[src/rtl/pc_sequencer_if.sv]
// pc_sequencer_if: fetch/control bundle between instruction memory, datapath flags and PC controls.
interface pc_sequencer_if;
  logic [15:0] instruction_pi;
  logic        branch_cond_pi;
  logic        mem_ready_pi;
  logic        resume_pi;
  logic        clk_en_po;
  logic        branch_taken_po;
  logic [5:0]  branch_immediate_po;
  logic        jump_taken_po;
  logic [11:0] jump_immediate_po;
  logic        mem_req_po;
  logic        halted_po;
  logic [1:0]  state_po;
  logic [15:0] retired_count_po;
  modport master (
    output instruction_pi, branch_cond_pi, mem_ready_pi, resume_pi,
    input  clk_en_po, branch_taken_po, branch_immediate_po, jump_taken_po,
           jump_immediate_po, mem_req_po, halted_po, state_po, retired_count_po
  );
  modport slave (
    input  instruction_pi, branch_cond_pi, mem_ready_pi, resume_pi,
    output clk_en_po, branch_taken_po, branch_immediate_po, jump_taken_po,
           jump_immediate_po, mem_req_po, halted_po, state_po, retired_count_po
  );
endinterface

[src/rtl/pc_sequencer.sv]
// pc_sequencer: decodes the fetched instruction each cycle and steers PC advance/branch/jump/hold.
module pc_sequencer (
  input logic           clk_pi,
  input logic           reset_pi,
  pc_sequencer_if.slave bus
);
  localparam logic [3:0] HALT_OP = 4'hF;
  localparam logic [3:0] LD_OP   = 4'h8;
  localparam logic [3:0] ST_OP   = 4'h9;
  localparam logic [3:0] BR_OP   = 4'hC;
  localparam logic [3:0] JMP_OP  = 4'hD;
  typedef enum logic [1:0] {START = 2'd0, RUN = 2'd1, MEM_WAIT = 2'd2, HALTED = 2'd3} state_t;
  state_t      state_q, state_d;
  logic [15:0] count_q;
  logic [3:0]  op;
  logic        clk_en, br, jmp, mem_req, retire, ready;
  assign op    = bus.instruction_pi[15:12];
  assign ready = bus.mem_ready_pi;
  always_comb begin
    state_d = state_q;
    clk_en  = 1'b0;
    br      = 1'b0;
    jmp     = 1'b0;
    mem_req = 1'b0;
    retire  = 1'b0;
    case (state_q)
      START: state_d = RUN;
      RUN: begin
        case (op)
          HALT_OP: begin
            retire  = 1'b1;
            state_d = HALTED;
          end
          LD_OP, ST_OP: begin
            mem_req = 1'b1;
            clk_en  = ready;
            retire  = ready;
            state_d = ready ? RUN : MEM_WAIT;
          end
          BR_OP: begin
            clk_en = 1'b1;
            br     = bus.branch_cond_pi;
            retire = 1'b1;
          end
          JMP_OP: begin
            clk_en = 1'b1;
            jmp    = 1'b1;
            retire = 1'b1;
          end
          default: begin
            clk_en = 1'b1;
            retire = 1'b1;
          end
        endcase
      end
      MEM_WAIT: begin
        mem_req = 1'b1;
        clk_en  = ready;
        retire  = ready;
        state_d = ready ? RUN : MEM_WAIT;
      end
      HALTED: begin
        clk_en  = bus.resume_pi;
        state_d = bus.resume_pi ? RUN : HALTED;
      end
    endcase
  end
  always_ff @(posedge clk_pi) begin
    if (reset_pi) begin
      state_q <= START;
      count_q <= 16'd0;
    end else begin
      state_q <= state_d;
      count_q <= count_q + {15'd0, retire};
    end
  end
  assign bus.clk_en_po           = clk_en & ~reset_pi;
  assign bus.branch_taken_po     = br & ~reset_pi;
  assign bus.jump_taken_po       = jmp & ~reset_pi;
  assign bus.mem_req_po          = mem_req & ~reset_pi;
  assign bus.halted_po           = (state_q == HALTED) & ~reset_pi;
  assign bus.branch_immediate_po = bus.instruction_pi[5:0];
  assign bus.jump_immediate_po   = bus.instruction_pi[11:0];
  assign bus.state_po            = state_q;
  assign bus.retired_count_po    = count_q;
endmodule

[src/flat_wrapper.sv]
// flat-port wrapper written by rule: the top's interface ports become plain ports
module pc_sequencer_flat 
  (clk_pi, reset_pi, bus_instruction_pi, bus_branch_cond_pi, bus_mem_ready_pi, bus_resume_pi, bus_clk_en_po, bus_branch_taken_po, bus_branch_immediate_po, bus_jump_taken_po, bus_jump_immediate_po, bus_mem_req_po, bus_halted_po, bus_state_po, bus_retired_count_po);
  pc_sequencer_if bus_i ();
  input logic clk_pi;
  input logic reset_pi;
  input wire logic [$bits(bus_i.instruction_pi)-1:0] bus_instruction_pi;
  input wire logic [$bits(bus_i.branch_cond_pi)-1:0] bus_branch_cond_pi;
  input wire logic [$bits(bus_i.mem_ready_pi)-1:0] bus_mem_ready_pi;
  input wire logic [$bits(bus_i.resume_pi)-1:0] bus_resume_pi;
  output wire logic [$bits(bus_i.clk_en_po)-1:0] bus_clk_en_po;
  output wire logic [$bits(bus_i.branch_taken_po)-1:0] bus_branch_taken_po;
  output wire logic [$bits(bus_i.branch_immediate_po)-1:0] bus_branch_immediate_po;
  output wire logic [$bits(bus_i.jump_taken_po)-1:0] bus_jump_taken_po;
  output wire logic [$bits(bus_i.jump_immediate_po)-1:0] bus_jump_immediate_po;
  output wire logic [$bits(bus_i.mem_req_po)-1:0] bus_mem_req_po;
  output wire logic [$bits(bus_i.halted_po)-1:0] bus_halted_po;
  output wire logic [$bits(bus_i.state_po)-1:0] bus_state_po;
  output wire logic [$bits(bus_i.retired_count_po)-1:0] bus_retired_count_po;
  assign bus_i.instruction_pi = bus_instruction_pi;
  assign bus_i.branch_cond_pi = bus_branch_cond_pi;
  assign bus_i.mem_ready_pi = bus_mem_ready_pi;
  assign bus_i.resume_pi = bus_resume_pi;
  assign bus_clk_en_po = bus_i.clk_en_po;
  assign bus_branch_taken_po = bus_i.branch_taken_po;
  assign bus_branch_immediate_po = bus_i.branch_immediate_po;
  assign bus_jump_taken_po = bus_i.jump_taken_po;
  assign bus_jump_immediate_po = bus_i.jump_immediate_po;
  assign bus_mem_req_po = bus_i.mem_req_po;
  assign bus_halted_po = bus_i.halted_po;
  assign bus_state_po = bus_i.state_po;
  assign bus_retired_count_po = bus_i.retired_count_po;
  pc_sequencer u_core (.clk_pi(clk_pi), .reset_pi(reset_pi), .bus(bus_i));
endmodule
[config.mk]
export PLATFORM = ihp-sg13g2
export DESIGN_NAME = pc_sequencer_flat
export DESIGN_NICKNAME = d
export VERILOG_FILES = /design/src/rtl/pc_sequencer_if.sv /design/src/rtl/pc_sequencer.sv /design/src/flat_wrapper.sv
export SDC_FILE = /design/constraint.sdc
export NUM_CORES = 1
export LEC_CHECK = 0
export BUFFER_PORTS_ARGS = -buffer_cell sg13g2_buf_2
export CAP_MARGIN = 20
export CORE_UTILIZATION = 28
export DETAILED_ROUTE_END_ITERATION = 8
export MAX_ROUTING_LAYER = Metal4
export SETUP_SLACK_MARGIN = 0.2
export SLEW_MARGIN = 25
export SYNTH_ARGS = -nofsm -noshare
export SYNTH_HDL_FRONTEND = slang
export SYNTH_SLANG_ARGS = --single-unit
[constraint.sdc]
create_clock -name clk_pi -period 1.4 [get_ports clk_pi]
set_input_delay 0.35 -clock clk_pi [delete_from_list [all_inputs] [get_ports clk_pi]]
set_output_delay 0.35 -clock clk_pi [all_outputs]
set_load 0.01 [all_outputs]
; ---- Yosys cells after proc, flatten, opt, wreduce, memory -nomap -nowiden
; Cells that the tools add are included.
[word_totals]
register_bits = 18
in_bits = 21
out_inout_bits = 41
wordCells = 34
[op_classes]
add_sub_neg = 1
eq_ne = 9
mux = 14
bitwise = 6
reduce_logical = 2
[op_table]
columns = cell, count
row1 = == test 4 bit (second input constant), 5
row2 = adder 16 x 1 -> 16 bit, 1
row3 = case mux 2 bit (4 select lines), 1
row4 = 2-to-1 mux 1 bit, 6
row5 = case mux 1 bit (2 select lines), 3
row6 = bitwise AND 1 bit, 5
row7 = == test 2 bit (second input constant), 2
row8 = 2-to-1 mux 2 bit, 2
row9 = case mux 2 bit (2 select lines), 1
row10 = != test 3 x 2 -> 1 bit (second input constant), 1
row11 = case mux 1 bit (3 select lines), 1
row12 = == test 2 x 1 -> 1 bit (second input constant), 1
row13 = zero test 2 bit, 1
row14 = OR reduction 2 bit, 1
row15 = inverter 1 bit, 1

; ---- Logic depth before layout (Yosys ltp)
; Gate-level depths: netlist (run 1).
[logic_depth]
ltp_word = 5
depth_mapped = 7
depth_no_buf = 5

; ---- Least setup slack after synthesis (run 1)
; No wires, ideal clock.
[synth_path]
path_kind = reg-to-reg
start = register u_core.count_q[3], in the netlist u_core.bus.retired_count_po[3]
end = register u_core.count_q[11], in the netlist u_core.bus.retired_count_po[11]
arrival_time_ps = 1054
t_required_ps = 1274
slack_ps = 220
stages_incl_launch_ff = 8
n_path_buf = 2
synth_period_minus_slack_ps = 1180
cell_sequence = dfrbpq_1 and4_1 buf_8 and4_1 buf_8 nand4_1 nand3b_1 a21oi_1
[synth_via]
elab_chain_len = 1
[synth_rtl]
columns = element, line_no
row1 = from (decl), pc_sequencer.sv:14  ; logic [15:0] count_q;
row2 = from (signal assigned), pc_sequencer.sv:74  ; count_q <= count_q + {15'd0, retire};
row3 = adder 16 x 1 -> 16 bit, pc_sequencer.sv:74
; No other way between the ends.
; A chain may end at the register's enable or synchronous reset.

; ---- Final worst setup path (run 1)
[layout_path]
start = input port bus_instruction_pi[14]
end = output port bus_clk_en_po
[layout_via]
elab_chain_len = 5
elab_cells_between_ends = 7
classes_between = eq/ne: 3 / mux: 2 / bitwise: 1 / reduce/logical: 1
[layout_rtl]
columns = element, line_no
row1 = from (decl), flat_wrapper.sv:7  ; input wire logic [$bits(bus_i.instruction_pi)-1:0] bus_instruction_pi;
row2 = == test 4 bit, pc_sequencer.sv:29  ; case (op)
row3 = OR reduction 2 bit, pc_sequencer.sv:29
row4 = case mux 1 bit (2 select lines) (*), pc_sequencer.sv:29
row5 = case mux 1 bit (3 select lines) (*), pc_sequencer.sv:26  ; case (state_q)
row6 = bitwise AND 1 bit (*), pc_sequencer.sv:77  ; assign bus.clk_en_po = clk_en & ~reset_pi;
row7 = to (decl), flat_wrapper.sv:11  ; output wire logic [$bits(bus_i.clk_en_po)-1:0] bus_clk_en_po;
; Every way passes the cells marked *; elsewhere a longest branch is shown, timed or not.

==> run summary, run 1 <==
Outcome: finished, final reports clean
# port buffers: 31
Fin. Hold Viols: 0
Rel. slew slack: 92.10%
H-tree depth: 2
Via count: 1203
DR WL/cell: 21.91 um
Post-cts hold buffer count: 0
# setup viols final: 0
Longest Clk Path Bufs: 2
CTS tree: built
CP endpoint kind: output pin
Num CTS Buffers: 5
PwrDens: 385.4 mW/mm2
I/O pin cnt: 62
CP most frequent cell: nand3_1
Worst setup SP type: input pin
Nets: 238
GR peak layer: Metal2
Dpl cells: 189
Setup ws final: 0.1050 ns
Skew final: 0.003508 ns
TNS Setup: 0 ns
Post-synthesis cell type count: 23
Total grt overflow: 0
Critical Path Max Stage Delay: 0.11 ns
Seq/Total Area, Yosys: 40.64%
Row count: 22
Crit-path cells: buf_2 -> nand3_1 -> o21ai_1 -> nand3_1 -> nand3_1 -> a21oi_1 -> buf_2
First-pass GRT wire length: 7020 um
Hold slack: 0.3209 ns
CP required: 1.05 ns
Later-pin clock latency in the skew report: 0.19 ns
Largest delay share family, worst path: simple AND/OR/NAND/NOR gates
Worst vdd ir: 2.824 mV
Maxcap violations: 0
Metal2 Track Usage GR: 10.73%
Core ar.: 0.007265 mm2
Peak Freq: 772.2 MHz
Most frequent cells in the layout: 31 x buf_2, 26 x buf_1, 18 x tiehi
Die area: 0.01514 mm2
Hold WC Path Type: register to register
Tap cells: 0
Layout area overhead: 29.68%
Routed Antenna Nets: 0
Clock Tree Root: buf_4
Residual DRC: 0
Final std cells w/o fill: 217
CTS Sinks: 18
Seq cells post-synth: 18
Initial core utilization: 29.87%
Critical-path top delay cell: nand3_1
Number of vias per cell: 5.544
Slew of the pin with the lowest slew margin: 0.1982 ns
CTS clk-pin slew, worst paths: 0.04 ns
Crit path kind: input pin to output pin
Number of global-route vias before repair: 1149
GR Layer Usage Metal4: 0.03056%
Diode count: 0
Slew Viols, Final: 0
Chip Width: 123.0 um
Routability cong.: 0.5786
Synth Instances: 156
Post-Syn Area: 0.002170 mm2
Drt total wl: 4755 um
Commonest non-fill, non-tap cell in the layout: buf_2
Placement Setup Slack: 0.06888 ns
GR Util All Layers: 5.622%
GR Util Metal3: 5.988%
Ys Warns: 1
Chip Height: 123.0 um
Crit path DAT: 0.95 ns
Final-layout fill cell count: 495
Tmin final: 1.295 ns
Period utilisation layout: 92.50%
Pre-antenna DRT Iters: 4
Pin count of the biggest net entering global routing: 9
RSZ-0062 raised after global routing: yes
CP max FO: 6
Max-fanout violation count: 0
DP Wirelength: 3395 um
Leak pwr: 0.2854 uW
Syn Area/Cell: 13.91 um2
DR iter-0 viols: 51
Initial antenna violation count: 0
Share of layout cells above drive strength 1: 25.81%
Bufs and invs on worst path: 2
cell families after synthesis:
logic type                after synthesis  share of synthesized area [%]
and+or+nand+nor                        67                          29.10
DFF                                    18                          40.64
muxes                                   2                          1.672
xor gates and xnor gates                4                          2.676
buffers and inverters                  34                          12.71
other                                   1                         0.3344
AOI/OAI and AO/OA                      30                          12.88
layer usage:
layer	up-vias	share of wire [%]	wire, um
Metal5	-	0	0
Metal4	0	2.2	106
Metal1	638	-	-
Metal2	529	57	2729
Metal3	36	40	1919
synth_stat cells, drive strengths merged:
master,instances,share of area (%)
dfrbpq,18,41
nand3b,3,1.8
nor2b,4,1.7
nand4,7,3.5
nand2,4,1.3
o21ai,12,5.0
and2,4,1.7
a21o,2,1.2
xnor2,4,2.7
and3,2,1.2
nor4,1,0.50
mux2,2,1.7
nand3,12,5.0
nor2,16,5.4
inv,11,2.8
nor3,4,1.7
tiehi,1,0.33
and4,3,2.0
a21oi,16,6.7
nand2b,4,1.7
buf,23,9.9
or3,3,1.8
report_power, final:
| group | internal [uW] | total (uW) | switching [uW] |
|---|---|---|---|
| clock | 135 | 257 | 122 |
| combinational | 49.2 | 111 | 61.6 |
| sequential | 707 | 716 | 9.18 |
worst min-delay path, stage by stage (launching register included):
cell	delay (ns)
dfrbpq_1	0.19
o21ai_1	0.04
a21oi_1	0.05
worst paths after layout:
| path | start | endpoint | slack (ns) | cells past startpoint |
|---|---|---|---|---|
| worst max register to register | u_core.bus.state_po[0]$_SDFFE_PP0P_ | u_core.bus.retired_count_po[5]$_SDFF_PP0_ | 0.23 | 6 |
| worst min-delay path | u_core.bus.retired_count_po[15]$_SDFF_PP0_ | u_core.bus.retired_count_po[15]$_SDFF_PP0_ | 0.32 | 2 |
| worst max-delay path | bus_instruction_pi[14] | bus_clk_en_po | 0.10 | 7 |
| worst min register to register | u_core.bus.retired_count_po[15]$_SDFF_PP0_ | u_core.bus.retired_count_po[15]$_SDFF_PP0_ | 0.32 | 2 |
sequential cells by signal, indices dropped and copies added (netlist names):
| register | flops |
|---|---|
| u_core.bus.retired_count_po | 16 |
| u_core.bus.state_po | 2 |
repair_timing:
item / in CTS / in global routing
setup buffers: 8 / 13
setup endpoints to repair: 9 / 15
resized for setup: 13 / 12
pin swaps: 6 / 4
cell type report:
cell class              count  area [um2]  share of cell area, %
multi-input cells         103        1060                  37.65
flip-flops and latches     18       890.9                  31.66
repair buffers             60       584.2                  20.76
tie cells                  18       130.6                  4.642
clock buffers               5       72.58                  2.579
inverters                  11       65.32                  2.321
clock inverters             2       10.89                 0.3868
stage by stage:
stage	power, uW	cell area (um2)	utilization (%)
final	1085	2814	38.74
after global routing	1126	2814	38.74
after CTS	1080	2651	36.49
after detailed placement	807.3	2419	33.29
after global placement	807.1	2419	33.29
after floorplan	791.7	2293	-
Power figures use the tool's default switching activity.
==> run 2, diff against run 1 <==
--- a/config.mk
+++ b/config.mk
@@ -5,8 +5,9 @@
 export SDC_FILE = /design/constraint.sdc
 export NUM_CORES = 1
 export LEC_CHECK = 0
+export ABC_AREA = 1
 export BUFFER_PORTS_ARGS = -buffer_cell sg13g2_buf_2
-export CAP_MARGIN = 20
+export CAP_MARGIN = 5
 export CORE_UTILIZATION = 28
 export DETAILED_ROUTE_END_ITERATION = 8
 export MAX_ROUTING_LAYER = Metal4
==> run 2 against run 1 <==
The flow now finishes with violations (negative setup slack); sequential share of layout area rose by 0.13 points; power rose by 3.0%; die area fell by 12%.
==> run summary, run 2 <==
Skew final: 0.002278 ns (-0.001230 ns)
PwrDens: 401.2 mW/mm2 (+4.1%)
Syn Area/Cell: 13.51 um2 (-2.9%)
Length of routed Metal3 wiring: 1716 um (-11%)
CP endpoint kind: output pin
Commonest non-fill, non-tap cell in the layout: buf_2
Number of global-route vias before repair: 1054 (-8.3%)
Num CTS Buffers: 5 (unchanged)
Via count: 1004 (-17%)
H-tree depth: 2 (unchanged)
Peak Freq: 612.5 MHz (-21%)
Share of layout cells above drive strength 1: 42.04% (+16 points)
Leak pwr: 0.2130 uW (-25%)
Ys Warns: 1 (unchanged)
Failing checks: negative setup slack
CTS clk-pin slew, worst paths: 0.04 ns (about the same)
Crit path DAT: 1.28 ns (+0.33 ns)
Die area: 0.01339 mm2 (-12%)
Clock Tree Root: buf_4
Post-synthesis cell type count: 20 (-13%)
Synth Instances: 135 (-13%)
Ys flop type: dfrbpq_1
Pin count of the biggest net entering global routing: 9 (unchanged)
Post-synth top area cell: dfrbpq_1
Seq/Total Area, Yosys: 48.36% (+7.7 points)
I/O pin cnt: 62 (unchanged)
Routability cong.: 0.6102 (+5.5%)
Longest Clk Path Bufs: 2 (unchanged)
# setup viols final: 10 (+10)
Initial core utilization: 30.09% (+0.22 points)
Hold WC Path Type: register to register
Setup ws final: -0.2326 ns (-0.3375 ns)
Post-Syn Area: 0.001823 mm2 (-16%)
Outcome: finished, violations left
First-pass GRT wire length: 6501 um (-7.4%)
Max reg flops: 16 (unchanged)
Drt total wl: 4131 um (-13%)
Chip Width: 115.7 um (-6.0%)
CTS tree: built
CP max FO: 3 (-3)
Slew Viols, Final: 0 (unchanged)
# port buffers: 31 (unchanged)
Worst setup SP type: register
DR WL/cell: 18.28 um (-17%)
Routed Antenna Nets: 0 (unchanged)
Nets: 247 (+3.8%)
Pre-antenna DRT Iters: 4 (unchanged)
Synth top cells by count: 22 x inv_1, 22 x nor2_1, 20 x buf_1, 18 x dfrbpq_1, 18 x nor3_1
Tmin final: 1.633 ns (+0.3375 ns)
Fin. Hold Viols: 0 (unchanged)
Later-pin clock latency in the skew report: 0.18 ns (about the same)
CTS Sinks: 18 (unchanged)
TNS Setup: -1.541 ns (-1.541 ns)
DR iter-0 viols: 36 (-29%)
Most frequent cells in the layout: 44 x buf_2, 42 x buf_1, 18 x inv_1, 18 x tiehi, 16 x dfrbpq_1
CP required: 1.05 ns (about the same)
Largest cells by area after synthesis: dfrbpq_1 48%, nor3_1 9.0%, nor2_1 8.8%, buf_1 8.0%, inv_1 6.6%
Total grt overflow: 0 (unchanged)
Residual DRC: 0 (unchanged)
Maxcap violations: 0 (unchanged)
Tap cells: 0 (unchanged)
R2r worst-path depth: 12 (+6)
Max-fanout violation count: 0 (unchanged)
Chip Height: 115.7 um (-6.0%)
WL Metal4: 47 um (-56%)
Initial antenna violation count: 0 (unchanged)
DP Wirelength: 2876 um (-15%)
Core ar.: 0.006060 mm2 (-17%)
RSZ-0062 raised after global routing: yes
Rel. slew slack: 92.19% (+0.095 points)
Worst vdd ir: 2.660 mV (-5.8%)
Diode count: 0 (unchanged)
GR Util All Layers: 6.067% (+0.44 points)
Synth top area share: 48.36% (+7.7 points)
Layout area overhead: 52.74%
Hold path depth: 2 (unchanged)
Crit path kind: register to output pin
Row count: 20 (-9.1%)
Number of vias per cell: 4.442 (-20%)
Period utilisation layout: 116.6% (+24 points)
Metal2 Wirelength: 2367 um (-13%)
Slew of the pin with the lowest slew margin: 0.1958 ns (-0.002392 ns)
Fin util: 45.96% (+7.2 points)
Seq cells post-synth: 18 (unchanged)
==> run 2: area by class of cell <==
type                       instances  area (um2)
clock buffer                       5       72.58
clock inverter                     2       10.89
fill                             404        3275
inverter                          22       137.9
multi-input combinational         74       820.1
sequential                        18       885.4
tie                               18       130.6
timing repair buffer              87       727.6
==> run 2: cell families (layout without fill, tap and decap cells) <==
group / after synthesis / in the layout / synth area share, %
buffers and inverters: 42 / 116 / 14.53
flip-flops: 18 / 18 / 48.36
other: 1 / 18 / 0.3980
AND/OR/NAND/NOR: 68 / 68 / 33.43
AO/OA/AOI/OAI: 5 / 5 / 2.488
XOR/XNOR: 1 / 1 / 0.7960
==> run 2: worst max-delay path: stages, from the launching register on <==
cell	delay (ns)
dfrbpq_2	0.20
xor2_1	0.14
nand2_2	0.08
buf_1	0.08
buf_1	0.07
buf_2	0.08
buf_1	0.06
buf_2	0.07
buf_2	0.07
nor2_2	0.06
o21ai_1	0.07
nand2_1	0.04
buf_2	0.09
==> run 2: report_power, final <==
group | switching, uW | internal, uW | total, uW
logic | 77.6 | 69.4 | 147
registers | 6.52 | 712 | 718
clock network | 117 | 135 | 252
total | 201 | 916 | 1120
==> run 2: final timing paths <==
path                                                           startpoint                                          to  slack, ns
worst min register to register  u_core.bus.retired_count_po[2]$_SDFF_PP0_   u_core.bus.retired_count_po[2]$_SDFF_PP0_       0.33
worst min-delay path            u_core.bus.retired_count_po[2]$_SDFF_PP0_   u_core.bus.retired_count_po[2]$_SDFF_PP0_       0.33
worst max-delay path                  u_core.bus.state_po[1]$_SDFFE_PP0P_                               bus_clk_en_po      -0.23
worst max register to register        u_core.bus.state_po[1]$_SDFFE_PP0P_  u_core.bus.retired_count_po[14]$_SDFF_PP0_      -0.21
==> run 2: stage by stage <==
step           setup slack [ns]  instances  hold slack, ns  power (uW)  cell area [um2]
2_1_floorplan           -0.2942        152          0.3187       789.8             1969
3_3_place_gp            -0.2445        190          0.3121       822.0             2301
3_5_place_dp            -0.3096        190          0.3148       823.3             2301
4_1_cts                 -0.1623        217          0.3278        1102             2602
5_1_grt                 -0.3999        226          0.3528        1171             2785
6_report                -0.2326        226          0.3292        1117             2785
==> run 2: repair_timing <==
action	CTS	global route
hold buffers	0	0
endpoints found under the setup margin	13	18
pin swaps	7	10
gates resized for setup	20	26
setup buffers	20	9
==> run 2: metal layers <==
layer / up-vias / global-route usage [%] / part of all wire (%)
Metal3: 12 / 6.785 / 42
Metal5: - / - / 0
Metal4: 0 / 0.07003 / 1.1
Metal1: 583 / - / -
Metal2: 409 / 11.10 / 57
==> run 3, diff against run 2 <==
==> constraint.sdc (replaced) <==
create_clock -name clk_pi -period 1.4 [get_ports clk_pi]
set_input_delay 0.14 -clock clk_pi [delete_from_list [all_inputs] [get_ports clk_pi]]
set_output_delay 0.14 -clock clk_pi [all_outputs]
set_load 0.01 [all_outputs]
==> run 3 against run 2 <==
The run still ends with negative setup slack unresolved; sequential share of layout area is 2.7 points higher; register-to-register slack improved by 0.03 ns; die area unchanged; combinational power is 14% lower; global-route usage down 0.73 points; clock power grew 6%; largest cell class unchanged; largest power group unchanged.
==> run summary, run 3 (synthesized netlist as in run 2, its figures left out) <==
Hold slack: 0.1318 ns (-0.1974 ns)
Pre-antenna DRT Iters: 4 (unchanged)
Via count: 943 (-6.1%)
Hold WC Path Type: input pin to register
Total Power: 1112 uW (-0.48%)
RSZ-0062 raised after global routing: yes
CP max FO: 3 (unchanged)
Period utilisation layout: 113.0% (-3.6 points)
DR WL/cell: 17.18 um (-6.0%)
Final std cells w/o fill: 210 (-7.1%)
Layout area overhead: 40.70%
CTS Sinks: 18 (unchanged)
R2r worst-path depth: 12 (unchanged)
Share of layout cells above drive strength 1: 34.29% (-7.7 points)
Reg2Reg Capture Point: u_core.bus.retired_count_po[13]$_SDFF_PP0_
Later-pin clock latency in the skew report: 0.19 ns (about the same)
Peak Freq: 632.3 MHz (+3.2%)
Worst vdd ir: 2.189 mV (-18%)
Tmin final: 1.582 ns (-0.05094 ns)
Routability cong.: 0.6130 (+0.46%)
I/O pin cnt: 62 (unchanged)
Most frequent cells in the layout: 38 x buf_1, 33 x buf_2, 20 x inv_1
Number of global-route vias before repair: 997 (-5.4%)
Placement Setup Slack: -0.1600 ns (+0.1496 ns)
GR Util All Layers: 5.333% (-0.73 points)
Slew Viols, Final: 0 (unchanged)
Crit path DAT: 1.44 ns (+0.16 ns)
Die area: 0.01339 mm2 (unchanged)
R2R Setup Slk: -0.18 ns (+0.03 ns)
Initial core utilization: 30.09% (unchanged)
WHS Endpoint: u_core.bus.state_po[0]$_SDFFE_PP0P_
Worst setup SP type: register
Crit path kind: register to output pin
Rel. slew slack: 92.92% (+0.73 points)
Number of vias per cell: 4.490 (+1.1%)
Initial antenna violation count: 0 (unchanged)
Total grt overflow: 0 (unchanged)
Fin. Hold Viols: 0 (unchanged)
Outcome: finished, violations left
H-tree depth: 2 (unchanged)
Routed Antenna Nets: 0 (unchanged)
Leak pwr: 0.2234 uW (+4.9%)
Row count: 20 (unchanged)
Nets: 230 (-6.9%)
CTS tree: built
Residual DRC: 0 (unchanged)
CP most frequent cell: buf_1
Skew final: 0.004273 ns (+0.001995 ns)
Critical Path Max Stage Delay: 0.20 ns (about the same)
Pin count of the biggest net entering global routing: 9 (unchanged)
DR iter-0 viols: 40 (+11%)
Setup ws final: -0.1816 ns (+0.05094 ns)
Core ar.: 0.006060 mm2 (unchanged)
Commonest non-fill, non-tap cell in the layout: buf_1
Diode count: 0 (unchanged)
Reg-to-reg critical path startpoint: u_core.bus.state_po[1]$_SDFFE_PP0P_
Drt total wl: 3608 um (-13%)
# setup viols final: 7 (-3)
Tap cells: 0 (unchanged)
DP Wirelength: 2775 um (-3.5%)
Max reg flops: 16 (unchanged)
Dpl cells: 187 (-1.6%)
Max-fanout violation count: 0 (unchanged)
PwrDens: 433.4 mW/mm2 (+8.0%)
Slew of the pin with the lowest slew margin: 0.1775 ns (-0.01827 ns)
Hold path depth: 2 (unchanged)
Crit-path cells: xor2_1 -> buf_1 -> buf_1 -> buf_1 -> buf_1 -> buf_1 -> buf_1 -> buf_1 -> buf_1 -> buf_1 -> buf_1 -> buf_1 -> inv_2 -> nor3_2 -> buf_2
Failing checks: negative setup slack
First-pass GRT wire length: 5724 um (-12%)
Post-cts hold buffer count: 0 (unchanged)
CTS clk-pin slew, worst paths: 0.04 ns (about the same)
Chip Width: 115.7 um (unchanged)
Critical-path top delay cell: dfrbpq_2
Longest Clk Path Bufs: 2 (unchanged)
Fin util: 42.34% (-3.6 points)
CP required: 1.26 ns (+0.21 ns)
Clock Tree Root: buf_4
CP endpoint kind: output pin
Num CTS Buffers: 5 (unchanged)
Chip Height: 115.7 um (unchanged)
Maxcap violations: 0 (unchanged)
# port buffers: 31 (unchanged)
Worst hold start: reset_pi
[run 3: report_power, final]
group          internal, uW  total, uW  switching, uW
registers               711        717           5.95
logic                  58.6        127           68.2
clock network           143        268            124
total                   913       1110            199
[run 3: worst max-delay path by stage]
stage / depth (start not counted) / slack (ns) / from / to
final: 15 / -0.18 / u_core.bus.state_po[1]$_SDFFE_PP0P_ / bus_mem_req_po
after global routing: 12 / -0.38 / u_core.bus.state_po[1]$_SDFFE_PP0P_ / u_core.bus.retired_count_po[15]$_SDFF_PP0_
after CTS: 12 / -0.16 / u_core.bus.state_po[1]$_SDFFE_PP0P_ / u_core.bus.retired_count_po[15]$_SDFF_PP0_
after detailed placement: 12 / -0.16 / u_core.bus.state_po[1]$_SDFFE_PP0P_ / u_core.bus.retired_count_po[15]$_SDFF_PP0_
after global placement: 13 / -0.1 / u_core.bus.state_po[0]$_SDFFE_PP0P_ / u_core.bus.retired_count_po[15]$_SDFF_PP0_
after floorplan: 12 / -0.24 / u_core.bus.state_po[1]$_SDFFE_PP0P_ / u_core.bus.retired_count_po[15]$_SDFF_PP0_
[run 3: worst max-delay path: cells and delay by family, from the launching register on]
family                 cells  cell delay (ns)
XOR/XNOR                   1             0.14
AND/OR/NAND/NOR            1             0.07
flip-flops                 1             0.20
buffers and inverters     13             0.85
[run 3: metal layers]
layer / vias up / wire length, um / global-route usage (%)
Metal1: 552 / - / -
Metal5: - / 0 / -
Metal2: 381 / 1879 / 9.069
Metal3: 10 / 1699 / 6.498
Metal4: 0 / 29 / 0.03501
[run 3: through the flow]
stage,area [um2],TNS [ns]
floorplan,1950,-0.6759
global placement,2261,-0.3055
detailed placement,2261,-0.5644
CTS,2451,-0.7045
global route,2566,-2.506
finish,2566,-0.8954
[run 3: repair_timing]
action	CTS	global route
gates resized for setup	5	20
endpoints found under the setup margin	9	15
cloned	0	0
hold endpoints to repair	0	0
setup buffers	11	4
pin swaps	0	7
[run 3: cell type report]
class	instances	area, um2
Fill cell	419	3495
Inverter	22	130.6
Tie cell	18	130.6
Multi-Input combinational cell	74	760.2
Clock inverter	2	10.89
Timing Repair Buffer	70	567.9
Sequential cell	18	885.4
Clock buffer	6	79.83
